===== src/rtl/multicycle_control_unit.sv =====
// Multi-cycle sequencer for the tiny5 core datapath.
// Steps each instruction through FETCH, DECODE, EXECUTE and an optional
// memory-access state, and drives every datapath select, write enable and
// memory handshake. Datapath selects are decoded from the current state and
// the ready inputs in the same cycle, because an accepted memory access must
// write the IR, the PC or the register file on the edge that accepts it.
module multicycle_control_unit #(
  parameter int XLEN = 32
) (
  input  logic            clk_i,
  input  logic            reset_n_i,
  input  logic [31:0]     ir_i,
  input  logic            mem_rd_ready_i,
  input  logic            mem_wr_ready_i,
  output logic            pc_we_o,
  output logic            ir_we_o,
  output logic            regfile_we_o,
  output logic            next_pc_sel_o,
  output logic            regfile_in_sel_o,
  output logic            mem_rd_addr_sel_o,
  output logic            alu_in1_sel_o,
  output logic [1:0]      alu_in2_sel_o,
  output logic [3:0]      alu_op_o,
  output logic            mem_rd_req_o,
  output logic            mem_wr_req_o,
  output logic [2:0]      mem_size_o,
  output logic            retire_o,
  output logic            halted_o,
  output logic [XLEN-1:0] instret_o
);

  // Datapath select encodings shared with the tiny5 datapath.
  localparam logic       NEXT_PC_SEL_PC_4              = 1'b0;
  localparam logic       REGFILE_IN_SEL_ALU_OUT        = 1'b0;
  localparam logic       REGFILE_IN_SEL_MEM_RD_DATA    = 1'b1;
  localparam logic       MEM_RD_ADDR_SEL_PC            = 1'b0;
  localparam logic       MEM_RD_ADDR_SEL_ALU_OUT       = 1'b1;
  localparam logic       ALU_IN1_SEL_REGFILE_OUT1      = 1'b0;
  localparam logic [1:0] ALU_IN2_SEL_REGFILE_OUT2      = 2'd0;
  localparam logic [1:0] ALU_IN2_SEL_IR_ITYPE_IMM      = 2'd1;
  localparam logic [1:0] ALU_IN2_SEL_IR_UTYPE_IMM      = 2'd2;
  localparam logic [1:0] ALU_IN2_SEL_IR_STYPE_IMM      = 2'd3;

  localparam logic [3:0] ALU_OP_ADD             = 4'd0;
  localparam logic [3:0] ALU_OP_SUB             = 4'd1;
  localparam logic [3:0] ALU_OP_SLL             = 4'd2;
  localparam logic [3:0] ALU_OP_SLT             = 4'd3;
  localparam logic [3:0] ALU_OP_SLTU            = 4'd4;
  localparam logic [3:0] ALU_OP_XOR             = 4'd5;
  localparam logic [3:0] ALU_OP_SRL             = 4'd6;
  localparam logic [3:0] ALU_OP_SRA             = 4'd7;
  localparam logic [3:0] ALU_OP_OR              = 4'd8;
  localparam logic [3:0] ALU_OP_AND             = 4'd9;
  localparam logic [3:0] ALU_OP_IN2_PASSTHROUGH = 4'd10;

  localparam logic [6:0] OPC_LUI      = 7'b0110111;
  localparam logic [6:0] OPC_OP       = 7'b0110011;
  localparam logic [6:0] OPC_OP_IMM   = 7'b0010011;
  localparam logic [6:0] OPC_LOAD     = 7'b0000011;
  localparam logic [6:0] OPC_STORE    = 7'b0100011;
  localparam logic [6:0] OPC_MISC_MEM = 7'b0001111;

  localparam logic [2:0] F3_ADD_SUB = 3'd0;
  localparam logic [2:0] F3_SLL     = 3'd1;
  localparam logic [2:0] F3_SLT     = 3'd2;
  localparam logic [2:0] F3_SLTU    = 3'd3;
  localparam logic [2:0] F3_XOR     = 3'd4;
  localparam logic [2:0] F3_SR      = 3'd5;
  localparam logic [2:0] F3_OR      = 3'd6;
  localparam logic [2:0] F3_AND     = 3'd7;

  localparam logic [2:0] F3_LB  = 3'd0;
  localparam logic [2:0] F3_LH  = 3'd1;
  localparam logic [2:0] F3_LW  = 3'd2;
  localparam logic [2:0] F3_LBU = 3'd4;
  localparam logic [2:0] F3_LHU = 3'd5;
  localparam logic [2:0] F3_SB  = 3'd0;
  localparam logic [2:0] F3_SH  = 3'd1;
  localparam logic [2:0] F3_SW  = 3'd2;

  localparam logic [6:0] F7_ZERO = 7'h00;
  localparam logic [6:0] F7_ALT  = 7'h20;

  typedef enum logic [2:0] {
    S_FETCH,
    S_DECODE,
    S_EXECUTE,
    S_MEM_RD,
    S_MEM_WR,
    S_HALT
  } state_t;

  state_t     state;
  state_t     next_state;

  logic [6:0] opcode;
  logic [4:0] rd;
  logic [2:0] funct3;
  logic [6:0] funct7;
  logic       rd_nz;
  logic       legal;
  logic       unused_ir;

  assign opcode    = ir_i[6:0];
  assign rd        = ir_i[11:7];
  assign funct3    = ir_i[14:12];
  assign funct7    = ir_i[31:25];
  assign rd_nz     = (rd != 5'd0);
  assign unused_ir = ^ir_i[24:15];

  // ALU operation for register and immediate arithmetic; only the register
  // form may turn ADD into SUB, both forms use funct7[5] to pick SRA.
  function automatic logic [3:0] alu_op_from_funct(input logic [2:0] f3,
                                                   input logic       alt,
                                                   input logic       allow_sub);
    logic [3:0] op;
    case (f3)
      F3_ADD_SUB: op = (alt && allow_sub) ? ALU_OP_SUB : ALU_OP_ADD;
      F3_SLL:     op = ALU_OP_SLL;
      F3_SLT:     op = ALU_OP_SLT;
      F3_SLTU:    op = ALU_OP_SLTU;
      F3_XOR:     op = ALU_OP_XOR;
      F3_SR:      op = alt ? ALU_OP_SRA : ALU_OP_SRL;
      F3_OR:      op = ALU_OP_OR;
      F3_AND:     op = ALU_OP_AND;
      default:    op = ALU_OP_ADD;
    endcase
    return op;
  endfunction

  // Legality of the instruction held in the IR, consulted in DECODE.
  always_comb begin
    legal = 1'b0;
    case (opcode)
      OPC_LUI, OPC_MISC_MEM: legal = 1'b1;
      OPC_OP: legal = (funct7 == F7_ZERO) ||
                      ((funct7 == F7_ALT) && ((funct3 == F3_ADD_SUB) || (funct3 == F3_SR)));
      OPC_OP_IMM: begin
        if (funct3 == F3_SLL)     legal = (funct7 == F7_ZERO);
        else if (funct3 == F3_SR) legal = (funct7 == F7_ZERO) || (funct7 == F7_ALT);
        else                      legal = 1'b1;
      end
      OPC_LOAD: legal = (funct3 == F3_LB) || (funct3 == F3_LH) || (funct3 == F3_LW) ||
                        (funct3 == F3_LBU) || (funct3 == F3_LHU);
      OPC_STORE: legal = (funct3 == F3_SB) || (funct3 == F3_SH) || (funct3 == F3_SW);
      default: legal = 1'b0;
    endcase
  end

  // Per-state control decode and next-state selection; every enable,
  // request and the retire pulse are forced low while reset is asserted.
  always_comb begin
    next_state        = state;
    pc_we_o           = 1'b0;
    ir_we_o           = 1'b0;
    regfile_we_o      = 1'b0;
    next_pc_sel_o     = NEXT_PC_SEL_PC_4;
    regfile_in_sel_o  = REGFILE_IN_SEL_ALU_OUT;
    mem_rd_addr_sel_o = MEM_RD_ADDR_SEL_PC;
    alu_in1_sel_o     = ALU_IN1_SEL_REGFILE_OUT1;
    alu_in2_sel_o     = ALU_IN2_SEL_REGFILE_OUT2;
    alu_op_o          = ALU_OP_ADD;
    mem_rd_req_o      = 1'b0;
    mem_wr_req_o      = 1'b0;
    mem_size_o        = 3'd0;
    retire_o          = 1'b0;
    case (state)
      S_FETCH: begin
        mem_rd_req_o      = 1'b1;
        mem_rd_addr_sel_o = MEM_RD_ADDR_SEL_PC;
        if (mem_rd_ready_i) begin
          ir_we_o    = 1'b1;
          pc_we_o    = 1'b1;
          next_state = S_DECODE;
        end
      end
      S_DECODE: begin
        next_state = legal ? S_EXECUTE : S_HALT;
      end
      S_EXECUTE: begin
        next_state = S_FETCH;
        case (opcode)
          OPC_LUI: begin
            alu_in2_sel_o = ALU_IN2_SEL_IR_UTYPE_IMM;
            alu_op_o      = ALU_OP_IN2_PASSTHROUGH;
            regfile_we_o  = rd_nz;
            retire_o      = 1'b1;
          end
          OPC_OP: begin
            alu_in2_sel_o = ALU_IN2_SEL_REGFILE_OUT2;
            alu_op_o      = alu_op_from_funct(funct3, funct7[5], 1'b1);
            regfile_we_o  = rd_nz;
            retire_o      = 1'b1;
          end
          OPC_OP_IMM: begin
            alu_in2_sel_o = ALU_IN2_SEL_IR_ITYPE_IMM;
            alu_op_o      = alu_op_from_funct(funct3, funct7[5], 1'b0);
            regfile_we_o  = rd_nz;
            retire_o      = 1'b1;
          end
          OPC_LOAD: begin
            alu_in2_sel_o = ALU_IN2_SEL_IR_ITYPE_IMM;
            alu_op_o      = ALU_OP_ADD;
            next_state    = S_MEM_RD;
          end
          OPC_STORE: begin
            alu_in2_sel_o = ALU_IN2_SEL_IR_STYPE_IMM;
            alu_op_o      = ALU_OP_ADD;
            next_state    = S_MEM_WR;
          end
          OPC_MISC_MEM: begin
            retire_o = 1'b1;
          end
          default: next_state = S_FETCH;
        endcase
      end
      S_MEM_RD: begin
        alu_in2_sel_o     = ALU_IN2_SEL_IR_ITYPE_IMM;
        alu_op_o          = ALU_OP_ADD;
        mem_rd_addr_sel_o = MEM_RD_ADDR_SEL_ALU_OUT;
        mem_size_o        = funct3;
        mem_rd_req_o      = 1'b1;
        if (mem_rd_ready_i) begin
          regfile_in_sel_o = REGFILE_IN_SEL_MEM_RD_DATA;
          regfile_we_o     = rd_nz;
          retire_o         = 1'b1;
          next_state       = S_FETCH;
        end
      end
      S_MEM_WR: begin
        alu_in2_sel_o = ALU_IN2_SEL_IR_STYPE_IMM;
        alu_op_o      = ALU_OP_ADD;
        mem_size_o    = funct3;
        mem_wr_req_o  = 1'b1;
        if (mem_wr_ready_i) begin
          retire_o   = 1'b1;
          next_state = S_FETCH;
        end
      end
      S_HALT: next_state = S_HALT;
      default: next_state = S_FETCH;
    endcase
    if (!reset_n_i) begin
      pc_we_o      = 1'b0;
      ir_we_o      = 1'b0;
      regfile_we_o = 1'b0;
      mem_rd_req_o = 1'b0;
      mem_wr_req_o = 1'b0;
      retire_o     = 1'b0;
    end
  end

  // State register, sticky halt flag and wrapping retired-instruction count.
  always_ff @(posedge clk_i) begin
    if (!reset_n_i) begin
      state     <= S_FETCH;
      halted_o  <= 1'b0;
      instret_o <= '0;
    end else begin
      state    <= next_state;
      halted_o <= halted_o | (next_state == S_HALT);
      if (retire_o) instret_o <= instret_o + {{(XLEN-1){1'b0}}, 1'b1};
    end
  end

endmodule


===== config.mk =====
export PLATFORM = ihp-sg13g2
export DESIGN_NAME = multicycle_control_unit
export DESIGN_NICKNAME = d
export VERILOG_FILES = /design/src/rtl/multicycle_control_unit.sv
export SDC_FILE = /design/constraint.sdc
export NUM_CORES = 1
export LEC_CHECK = 0
export BUFFER_PORTS_ARGS = -buffer_cell sg13g2_buf_2
export CAP_MARGIN = 40
export CORE_ASPECT_RATIO = 0.8
export CORE_MARGIN = 24
export CORE_UTILIZATION = 47
export DETAILED_ROUTE_END_ITERATION = 7
export GPL_ROUTABILITY_DRIVEN = 0
export PLACE_DENSITY = 0.82
export SLEW_MARGIN = 5
export SYNTH_ARGS = -nofsm -noshare
export SYNTH_HDL_FRONTEND = slang
export SYNTH_SLANG_ARGS = --single-unit

===== constraint.sdc =====
create_clock -name clk_i -period 5.39 [get_ports clk_i]
set_clock_uncertainty 0.15 [all_clocks]
set_input_delay 1.3475 -clock clk_i [delete_from_list [all_inputs] [get_ports clk_i]]
set_output_delay 1.3475 -clock clk_i [all_outputs]
set_load 0.01 [all_outputs]

Yosys cells after proc, flatten, opt, wreduce, memory -nomap -nowiden
Cells that the tools add are included.
Word-level totals
  word-level logic and storage cells: 78
  output and inout port bits: 52
  register bits after elaboration: 36
Cells by class
  add/sub/neg operators: 1
  mux-type cells: 35
  bitwise gates (word level): 1
  equality and inequality tests: 20
  reductions and logical operators: 18
Operators by type and width (count)
  one-hot mux 4 bit (8 select lines): 2
  adder 32 x 1 -> 32 bit, second input constant: 1
  == test 7 x 6 -> 1 bit, second input constant: 4
  == test 3 bit, second input constant: 7
  two-way mux 1 bit: 19
  one-hot mux 3 bit (6 select lines): 1
  two-way mux 3 bit: 5
  == test 3 x 2 -> 1 bit, second input constant: 4
  one-hot mux 2 bit (3 select lines): 2
  one-hot mux 4 bit (3 select lines): 1
  OR reduction 2 bit: 4
  == test 7 x 2 -> 1 bit, second input constant: 1
  == test 7 x 4 -> 1 bit, second input constant: 1
  == test 7 x 5 -> 1 bit, second input constant: 1
  logical NOT 7 bit: 1
  logical OR 1 bit: 7
  == test 3 x 1 -> 1 bit, second input constant: 2
  logical NOT 3 bit: 2
  one-hot mux 3 bit (2 select lines): 1
  one-hot mux 1 bit (5 select lines): 1
  nonzero test 5 bit: 1
  two-way mux 4 bit: 1
  OR reduction 4 bit: 1
  one-hot mux 1 bit (3 select lines): 1
  other kinds (4): 4

Depth between registers and ports, before layout
Gate-level depths: netlist of run 1.
  word-level depth: 10
  depth in mapped cells: 8
  mapped depth without buffers: 6

Worst setup path before layout of run 1
Ideal clock, no wire load.
  path kind: input-to-output
  from: input port ir_i[6]
  to: output port alu_op_o[0]
  required time: 3.893 ns
  arrival: 2.251 ns
  stages on the path: 6
  slack: 1.641 ns
  buffers on the path: 0
  path through: nand3b_1 > nor3_1 > nand3_1 > a21oi_1 > a21oi_1 > nor4_1
On the way
  cells in the longest elaborated chain, start to end: 3
  elaborated cells on any way between the ends: 5
  those cells by class: eq/ne: 3; mux: 2
RTL lines
  start, declared: line 12  | input logic [31:0] ir_i,
  == test 7 x 5 -> 1 bit / == test 7 x 6 -> 1 bit (equally long branches): line 182  | case (opcode)
  one-hot mux 4 bit (3 select lines) *: line 182
  two-way mux 4 bit *: line 167  | case (state)
  end, declared: line 23  | output logic [3:0] alu_op_o,
Mark *: on every way between the ends. The rest lies on a longest branch, timed or not.

Worst setup path in the final report of run 1
Ends and elaborated chain as after synthesis.

==> impl_metrics.csv, run 1 <==
group,metric,value,unit
power,powerDensity,98.8,nW/um^2
worst_setup_path,critPathBufInv,2,
floorplan,dieArea,21000,um^2
global_route,grt_max_degree,9,
synth,yosys_warnings,1,
clocking,root_buffer,"buf_4",
synth,ys.flop_type,"dfrbpq_1",
route,dr_total_vias,2433,
sta,setup_viol,0,
clocking,postCtsSetupRepairBufs,0,
worst_setup_path,crit_cells,8,
final_layout,n_fill_cell,508,
sta,max_freq,241,MHz
hold_path,min_path_type,"reg2reg",
global_route,grt_util_all_layers,6.59,%
floorplan,die_h,134,um
route,drt_iter0_drc,190,
worst_setup_path,rr_startpoint,"state[2]",
synth,synthesis.area,4390,um^2
synth,yosysTopAreaCellShare,40.2,%
route,drc,0,
placed_design,io_buffers,75,
route,wl_per_cell,23.3,um
sta,worst_slew_pin_slew,0.381,ns
final_layout,final_nets,463,
route,drt-metal2-wl,5730,um
placed_design,hpwl,8200,um
clocking,clkLatencyLatePin,0.22,ns
global_route,antenna_found_initial,0,
sta,drv_slew,0,
clocking,post_cts_resized,0,
global_route,grt_pass1_wl,15500,um
final_layout,drive_above_1_share,20.5,%
floorplan,fp.dieW,156,um
route,wl_metal4,352,um
clocking,ctsLongestPathBuffers,2,
synth,ys_ff_latch,36,
global_route,grt.overflow.total,0,
clocking,cts_sinks,36,
final_layout,synthToLayoutAreaGrowth,24.7,%
sta,finalWorstSetupSlack,1.24,ns
worst_setup_path,cp_data_required_time,3.89,ns
clocking,tritoncts,"done",
route,first_pass_iters,4,
clocking,ctsHtreeMaxLevel,3,
final_layout,finalNonFillerCells,429,
worst_setup_path,r2r_cells,8,
route,vias_per_cell,5.67,
hold_path,min-delay-start,"halted_o",
floorplan,num_rows,22,
worst_setup_path,r2r_end,"instret_o[28]",
route,routed_wl,9990,um
worst_setup_path,cp-end-kind,"output port",
power,ir_drop,1.08,mV
worst_setup_path,worstPathMaxFanout,6,
synth,synthTopCellsByCount,"36 x dfrbpq_1, 31 x a21oi_1, 30 x nor2_1, 23 x o21ai_1, 21 x and2_1",
synth,synth_cell_types,31,
sta,finalSetupTns,0,ns
worst_setup_path,worst-setup-path-type,"in2out",
worst_setup_path,cp_slowest_cell,"nor3_1",
clocking,cts_hold_buf,0,
hold_path,min_to,"halted_o",
route,ant_nets,0,
synth,synthCells,305,
worst_setup_path,ff2ff_setup_slack,3.57,ns
synth,syn_avg_cell_area,14.4,um^2
floorplan,core,8980,um^2
placed_design,pre_cts_slack,1.25,ns
floorplan,taps,0,
placed_design,dp.cells,416,
clocking,cts_buffers,9,
final_layout,seqCellArea,1760,um^2
final_layout,antenna_cells,0,
worst_setup_path,critPathMaxStageDelay,0.39,ns
sta,fin_worst_hold_slack,0.150,ns
clocking,path_clk_slew,0.04,ns
route,metal3WireLength,3890,um
worst_setup_path,path_cells,"buf_2 -> nand3b_1 -> nor3_1 -> nand3_1 -> a21oi_1 -> a21oi_1 -> nor4_1 -> buf_2",
synth,seq_area_frac_synth,40.2,%
final_layout,multi_input_area,2430,um^2
job,max_cap_viol_count,0,
outcome,status,"finished clean",
synth,synth.most_common_cell,"dfrbpq_1",
synth,synth_largest_area_cell,"dfrbpq_1",
sta,max_slew_margin,84.8,%
floorplan,num_io_pins,88,
power,total_power,0.541,mW
hold_path,holdPathStages,2,
sta,final-hold-violation-count,0,
synth,synthTopCellsByArea,"dfrbpq_1 40%, a21oi_1 6.4%, nor2_1 5.0%",
worst_setup_path,cp_top_family,"simple AND/OR/NAND/NOR gates",
sta,fin_crit,4.15,ns
power,power.leakage,239,nW
worst_setup_path,arrival,2.65,ns
floorplan,initial_utilization,48.8,%
sta,fin_crit_sh,77.0,%
worst_setup_path,crit_path_start_kind,"input pin",
global_route,grt_pass1_vias,2432,
sta,rsz0062_at_grt,"false",
sta,drv_fanout,0,
power by group:
group,switching [mW],internal (mW),total [mW]
Sequential,0.00285,0.365,0.368
Combinational,0.0281,0.0195,0.0477
Clock,0.0615,0.0633,0.125
Total,0.0924,0.448,0.541
layer usage:
layer / share of wire, % / up-vias / global-route usage [%]
Metal1: - / 1309 / -
Metal2: 57 / 1053 / 18.0
Metal3: 39 / 69 / 9.38
Metal4: 3.5 / 2 / 0
Metal5: 0.27 / - / 0
kinds of logic (layout without fill, tap and decap cells):
logic type      after synthesis  in the layout  synth area share, %
compound gates               66             66                 14.6
buf+inv                      27            115                 4.14
xor+xnor                      4              4                 1.32
mux                          12             12                 4.96
other cells                   2             38                0.331
simple gates                158            158                 34.4
flops                        36             36                 40.2
registers in the layout (all words and copies together), names as in the netlist:
name and flops:
halted_o 1, state 3, instret_o 32
per-stage QoR:
stage | utilization [%] | cell area [um^2]
after global placement | 59.2 | 5320
after global routing | 60.9 | 5470
after floorplan | - | 4650
after detailed placement | 59.2 | 5320
after CTS | 60.9 | 5470
final | 60.9 | 5470
worst max path at each step:
| stage | startpoint | endpoint | slack, ns |
|---|---|---|---|
| floorplan | ir_i[6] | alu_op_o[0] | 1.64 |
| global placement | ir_i[6] | alu_op_o[0] | 1.36 |
| detailed placement | ir_i[6] | alu_op_o[0] | 1.25 |
| CTS | ir_i[6] | alu_op_o[0] | 1.24 |
| global route | ir_i[6] | alu_op_o[0] | 1.07 |
| finish | ir_i[6] | alu_op_o[0] | 1.24 |
area by class of cell:
class	instances	share of cell area, %
Clock inverter	4	0.398
Timing Repair Buffer	88	14.2
Clock buffer	9	2.39
Sequential cell	36	32.2
Inverter	14	1.39
Multi-Input combinational cell	240	44.4
Tie cell	38	5.04
worst reg2reg max path, stage by stage, from the launching register on:
cell and delay (ns):
dfrbpq_1 0.26, nor2b_2 0.11, and3_1 0.13, nand2b_1 0.11
o21ai_1 0.32, buf_1 0.24, buf_1 0.19, or3_1 0.13
a21oi_1 0.05
cell usage in the layout, fill, tap and decap left out:
| cell | count |
|---|---|
| a21o_1 | 6 |
| a21oi_1 | 31 |
| a221oi_1 | 3 |
| a22oi_1 | 3 |
| and2_1 | 21 |
| and3_1 | 5 |
| and4_1 | 2 |
| buf_1 | 13 |
| buf_2 | 75 |
| buf_4 | 9 |
| dfrbpq_1 | 36 |
| inv_1 | 18 |
| mux2_1 | 12 |
| nand2_1 | 16 |
| nand2b_1 | 11 |
| nand3_1 | 13 |
| nand3b_1 | 1 |
| nand4_1 | 11 |
| nor2_1 | 30 |
| nor2b_1 | 9 |
| nor2b_2 | 1 |
| nor3_1 | 11 |
| nor4_1 | 6 |
| nor4_2 | 3 |
| o21ai_1 | 23 |
| or2_1 | 3 |
| or3_1 | 15 |
| tiehi | 36 |
| tielo | 2 |
| xnor2_1 | 3 |
| xor2_1 | 1 |
Note: power is estimated with default switching activity, not from simulation.
==> run 2: changes to the inputs <==
PLACE_DENSITY = 0.85   (was 0.82)
clock period = 3.4 ns   (was 5.39 ns; I/O delays follow)
==> impl_metrics.csv, run 2 (synthesized netlist as in run 1, its figures left out) <==
group,metric,value,unit
floorplan,initial_utilization,48.8,%
floorplan,dieArea,21000,um^2
route,vias_per_cell,5.74,
power,powerDensity,156,nW/um^2
final_layout,mostFrequentLayoutCells,"75 x buf_2, 36 x dfrbpq_1, 36 x tiehi, 31 x a21oi_1, 30 x nor2_1",
outcome,status,"finished clean",
sta,drv_slew,0,
global_route,antenna_found_initial,0,
route,metal3WireLength,4070,um
final_layout,antenna_cells,0,
sta,finalWorstSetupSlack,0.273,ns
placed_design,io_buffers,75,
floorplan,core,8980,um^2
worst_setup_path,cp_data_required_time,2.40,ns
clocking,postCtsSetupRepairBufs,0,
worst_setup_path,path_cells,"buf_2 -> nand3b_1 -> nor3_1 -> nand3_1 -> a21oi_1 -> a21oi_1 -> nor4_1 -> buf_2",
final_layout,largest_register,"instret_o",
global_route,grt_pass1_vias,2477,
global_route,grt_util_all_layers,6.60,%
floorplan,die_h,134,um
sta,final-hold-violation-count,0,
route,first_pass_iters,4,
final_layout,final_nets,464,
route,drt-metal2-wl,5660,um
global_route,grt_max_degree,9,
clocking,tritoncts,"done",
clocking,root_buffer,"buf_4",
route,drt_iter0_drc,180,
placed_design,pre_cts_slack,0.305,ns
clocking,cts_sinks,36,
clocking,ctsHtreeMaxLevel,3,
sta,rsz0062_at_grt,"false",
sta,max_freq,320,MHz
power,combPwrFrac,8.9,%
clocking,cts_hold_buf,0,
power,power.leakage,239,nW
global_route,grt.overflow.total,0,
final_layout,drive_above_1_share,20.5,%
worst_setup_path,cp_slowest_cell,"nor3_1",
worst_setup_path,arrival,2.13,ns
sta,max_slew_margin,80.3,%
sta,fin_crit,3.13,ns
hold_path,min_path_type,"reg2reg",
power,ir_drop,1.84,mV
power,sw_frac_of_total,17.1,%
sta,drv_fanout,0,
route,dr_total_vias,2467,
worst_setup_path,cp-end-kind,"output port",
worst_setup_path,critPathMaxStageDelay,0.40,ns
route,ant_nets,0,
power,switchingPower,0.147,mW
sta,worst_slew_pin_slew,0.495,ns
floorplan,fp.dieW,156,um
power,seq_power_share,68.1,%
clocking,clkLatencyLatePin,0.22,ns
route,wl_per_cell,23.2,um
sta,setup_viol,0,
final_layout,largest_reg_flops,32,
sta,fin_worst_hold_slack,0.160,ns
sta,fin_crit_sh,92.0,%
floorplan,num_rows,22,
worst_setup_path,crit_path_start_kind,"input pin",
final_layout,final_common_cell,"buf_2",
worst_setup_path,worstPathMaxFanout,6,
floorplan,taps,0,
clocking,post_cts_resized,0,
sta,finalSetupTns,0,ns
clocking,path_clk_slew,0.04,ns
worst_setup_path,worst-setup-path-type,"in2out",
job,max_cap_viol_count,0,
route,routed_wl,9970,um
clocking,cts_buffers,9,
route,wl_metal4,240,um
clocking,ctsLongestPathBuffers,2,
final_layout,synthToLayoutAreaGrowth,24.9,%
power,p_int,0.710,mW
power,total_power,0.857,mW
route,drc,0,
power,clock_power_share,23.0,%
final_layout,final_core_util,61.0,%
global_route,grt_pass1_wl,15700,um
placed_design,hpwl,8260,um
floorplan,num_io_pins,88,
final_layout,largestRegisters,"instret_o: 32 flops, state: 3 flops, halted_o: 1 flops",
run 2: cell count changes in the layout (fill, tap and decap cells not counted), sizes merged:
cell / before / now
buf: 97 / 98
run 2: final timing paths:
check	slack [ns]	to	cells past startpoint	start
worst max-delay path	0.27	alu_op_o[0]	8	ir_i[6]
worst min-delay path	0.16	halted_o	2	halted_o
worst min register to register	0.16	halted_o	2	halted_o
worst max register to register	1.56	instret_o[25]	9	state[2]
run 2: critical path, delay by kind of cell:
family,cells,cell delay [ns]
simple gates,4,0.95
buf+inv,2,0.18
compound gates,2,0.15
run 2: per-stage QoR:
step | cells | cell area (um^2)
3_5_place_dp | 417 | 5330
6_report | 430 | 5480
3_3_place_gp | 417 | 5330
4_1_cts | 430 | 5480
2_1_floorplan | 341 | 4650
5_1_grt | 430 | 5480
run 2: power groups by stage:
stage	Clock (mW)	Sequential (mW)	Combinational, mW
after floorplan	0	0.589	0.0431
after global placement	0	0.590	0.0723
after detailed placement	0	0.590	0.0746
after CTS	0.202	0.583	0.0750
after global routing	0.221	0.584	0.0845
final	0.197	0.584	0.0760
run 2: area by class of cell:
cell class / count / area [um^2]
fillers: 507 / 3500
clock inverters: 4 / 21.8
inverters: 14 / 76.2
clock buffers: 9 / 131
flip-flops and latches: 36 / 1760
repair buffers: 89 / 782
tie cells: 38 / 276
multi-input cells: 240 / 2430
run 2: per-layer routing:
metal	global-route usage [%]	up-vias	share of wire, %
Metal5	0	-	0.030
Metal1	-	1318	-
Metal3	9.85	53	41
Metal2	17.4	1094	57
Metal4	0	2	2.4
==> run 3: changes to the inputs <==
CORE_ASPECT_RATIO = 1.75   (was 0.8)
PLACE_DENSITY = 0.82   (was 0.85)
clock period = 3.5 ns   (was 3.4 ns; I/O delays follow)
==> impl_metrics.csv, run 3 (synthesized netlist as in run 1, its figures left out) <==
group,metric,value,unit
global_route,grt_pass1_vias,2416,
floorplan,die_h,176,um
final_layout,final_core_util,60.3,%
power,powerDensity,153,nW/um^2
sta,finalSetupTns,0,ns
placed_design,hpwl,8540,um
floorplan,num_io_pins,88,
worst_setup_path,critPathMostFrequentCell,"buf_2",
worst_setup_path,cp_slowest_cell,"nor4_1",
sta,final-hold-violation-count,0,
final_layout,largest_register,"instret_o",
global_route,grt.overflow.total,0,
sta,setup_viol,0,
final_layout,antenna_cells,0,
clocking,path_clk_slew,0.04,ns
floorplan,initial_utilization,48.2,%
final_layout,n_fill_cell,503,
route,routed_wl,10200,um
clocking,cts_sinks,36,
clocking,root_buffer,"buf_4",
clocking,postCtsSetupRepairBufs,0,
final_layout,largestRegisters,"instret_o: 32 flops, state: 3 flops, halted_o: 1 flops",
clocking,tritoncts,"done",
clocking,ctsHtreeMaxLevel,3,
final_layout,mostFrequentLayoutCells,"75 x buf_2, 36 x dfrbpq_1, 36 x tiehi, 31 x a21oi_1, 30 x nor2_1",
outcome,status,"finished clean",
worst_setup_path,path_cells,"buf_2 -> nand3b_1 -> nor4_1 -> o21ai_1 -> a21oi_1 -> buf_2",
power,ir_drop,1.85,mV
route,dr_total_vias,2467,
final_layout,seqCellArea,1760,um^2
route,ant_nets,0,
placed_design,io_buffers,75,
clocking,ctsLongestPathBuffers,2,
floorplan,num_rows,33,
sta,rsz0062_at_grt,"false",
power,power.leakage,248,nW
worst_setup_path,arrival,1.92,ns
sta,worst_slew_pin_slew,0.431,ns
clocking,post_cts_resized,0,
worst_setup_path,worst-setup-path-type,"in2out",
job,max_cap_viol_count,0,
route,wl_per_cell,23.7,um
floorplan,fp.dieW,121,um
final_layout,synthToLayoutAreaGrowth,25.2,%
final_layout,largest_reg_flops,32,
final_layout,final_common_cell,"buf_2",
sta,fin_crit,2.94,ns
clocking,cts_hold_buf,0,
global_route,grt_pass1_wl,15700,um
global_route,grt_max_degree,9,
floorplan,taps,0,
route,first_pass_iters,4,
sta,drv_fanout,0,
final_layout,multi_input_area,2430,um^2
route,drt_iter0_drc,143,
clocking,cts_buffers,9,
sta,fin_crit_sh,84.1,%
global_route,antenna_found_initial,0,
clocking,clkLatencyLatePin,0.23,ns
sta,drv_slew,0,
floorplan,dieArea,21300,um^2
sta,max_freq,340,MHz
route,drc,0,
hold_path,min_path_type,"reg2reg",
final_layout,drive_above_1_share,20.4,%
global_route,grt_util_all_layers,6.74,%
route,vias_per_cell,5.71,
final_layout,final_nets,466,
worst_setup_path,cp-end-kind,"output port",
sta,max_slew_margin,82.8,%
floorplan,core,9100,um^2
worst_setup_path,crit_path_start_kind,"input pin",
sta,fin_worst_hold_slack,0.157,ns
worst_setup_path,cp_data_required_time,2.47,ns
worst_setup_path,worstPathMaxFanout,6,
worst_setup_path,critPathMaxStageDelay,0.42,ns
==> run 3: cell types whose count changed in the layout (fill, tap and decap cells not counted) <==
cell,previous run,this run
buf_1,14,16
==> run 3: final cells by class <==
cell class	count	area share [%]
clock buffer	9	2.38
sequential	36	32.1
inverter	14	1.39
tie	38	5.02
clock inverter	4	0.396
timing repair buffer	91	14.5
multi-input combinational	240	44.2
==> run 3: worst paths after layout <==
check / cells past startpoint / slack [ns] / endpoint / from
worst max register to register: 8 / 1.70 / instret_o[17] / state[2]
worst min register to register: 2 / 0.16 / halted_o / halted_o
worst max-delay path: 6 / 0.56 / alu_in2_sel_o[1] / ir_i[6]
worst min-delay path: 2 / 0.16 / halted_o / halted_o
==> run 3: power breakdown <==
group          switching (mW)  internal [mW]  total (mW)
Sequential            0.00437          0.562       0.567
Clock                   0.102         0.0977       0.200
Combinational          0.0433         0.0302      0.0736
==> run 3: worst max-delay path, delay by kind of cell <==
family          cells  cell delay (ns)
buf+inv             2             0.16
compound gates      2             0.24
simple gates        2             0.64
==> run 3: layer usage <==
layer / share of wire, % / track usage [%] / routed length, um
Metal2: 59 / 19.3 / 6020
Metal3: 38 / 8.78 / 3900
Metal4: 3.1 / 0.0218 / 322
Metal5: 0 / 0 / 0
==> run 3: through the flow <==
step | worst slack [ns] | total power, mW | instance area [um^2] | instances
floorplan | 0.696 | 0.614 | 4650 | 341
global placement | 0.590 | 0.645 | 5340 | 419
detailed placement | 0.573 | 0.647 | 5340 | 419
CTS | 0.567 | 0.843 | 5490 | 432
global route | 0.439 | 0.874 | 5490 | 432
finish | 0.558 | 0.840 | 5490 | 432
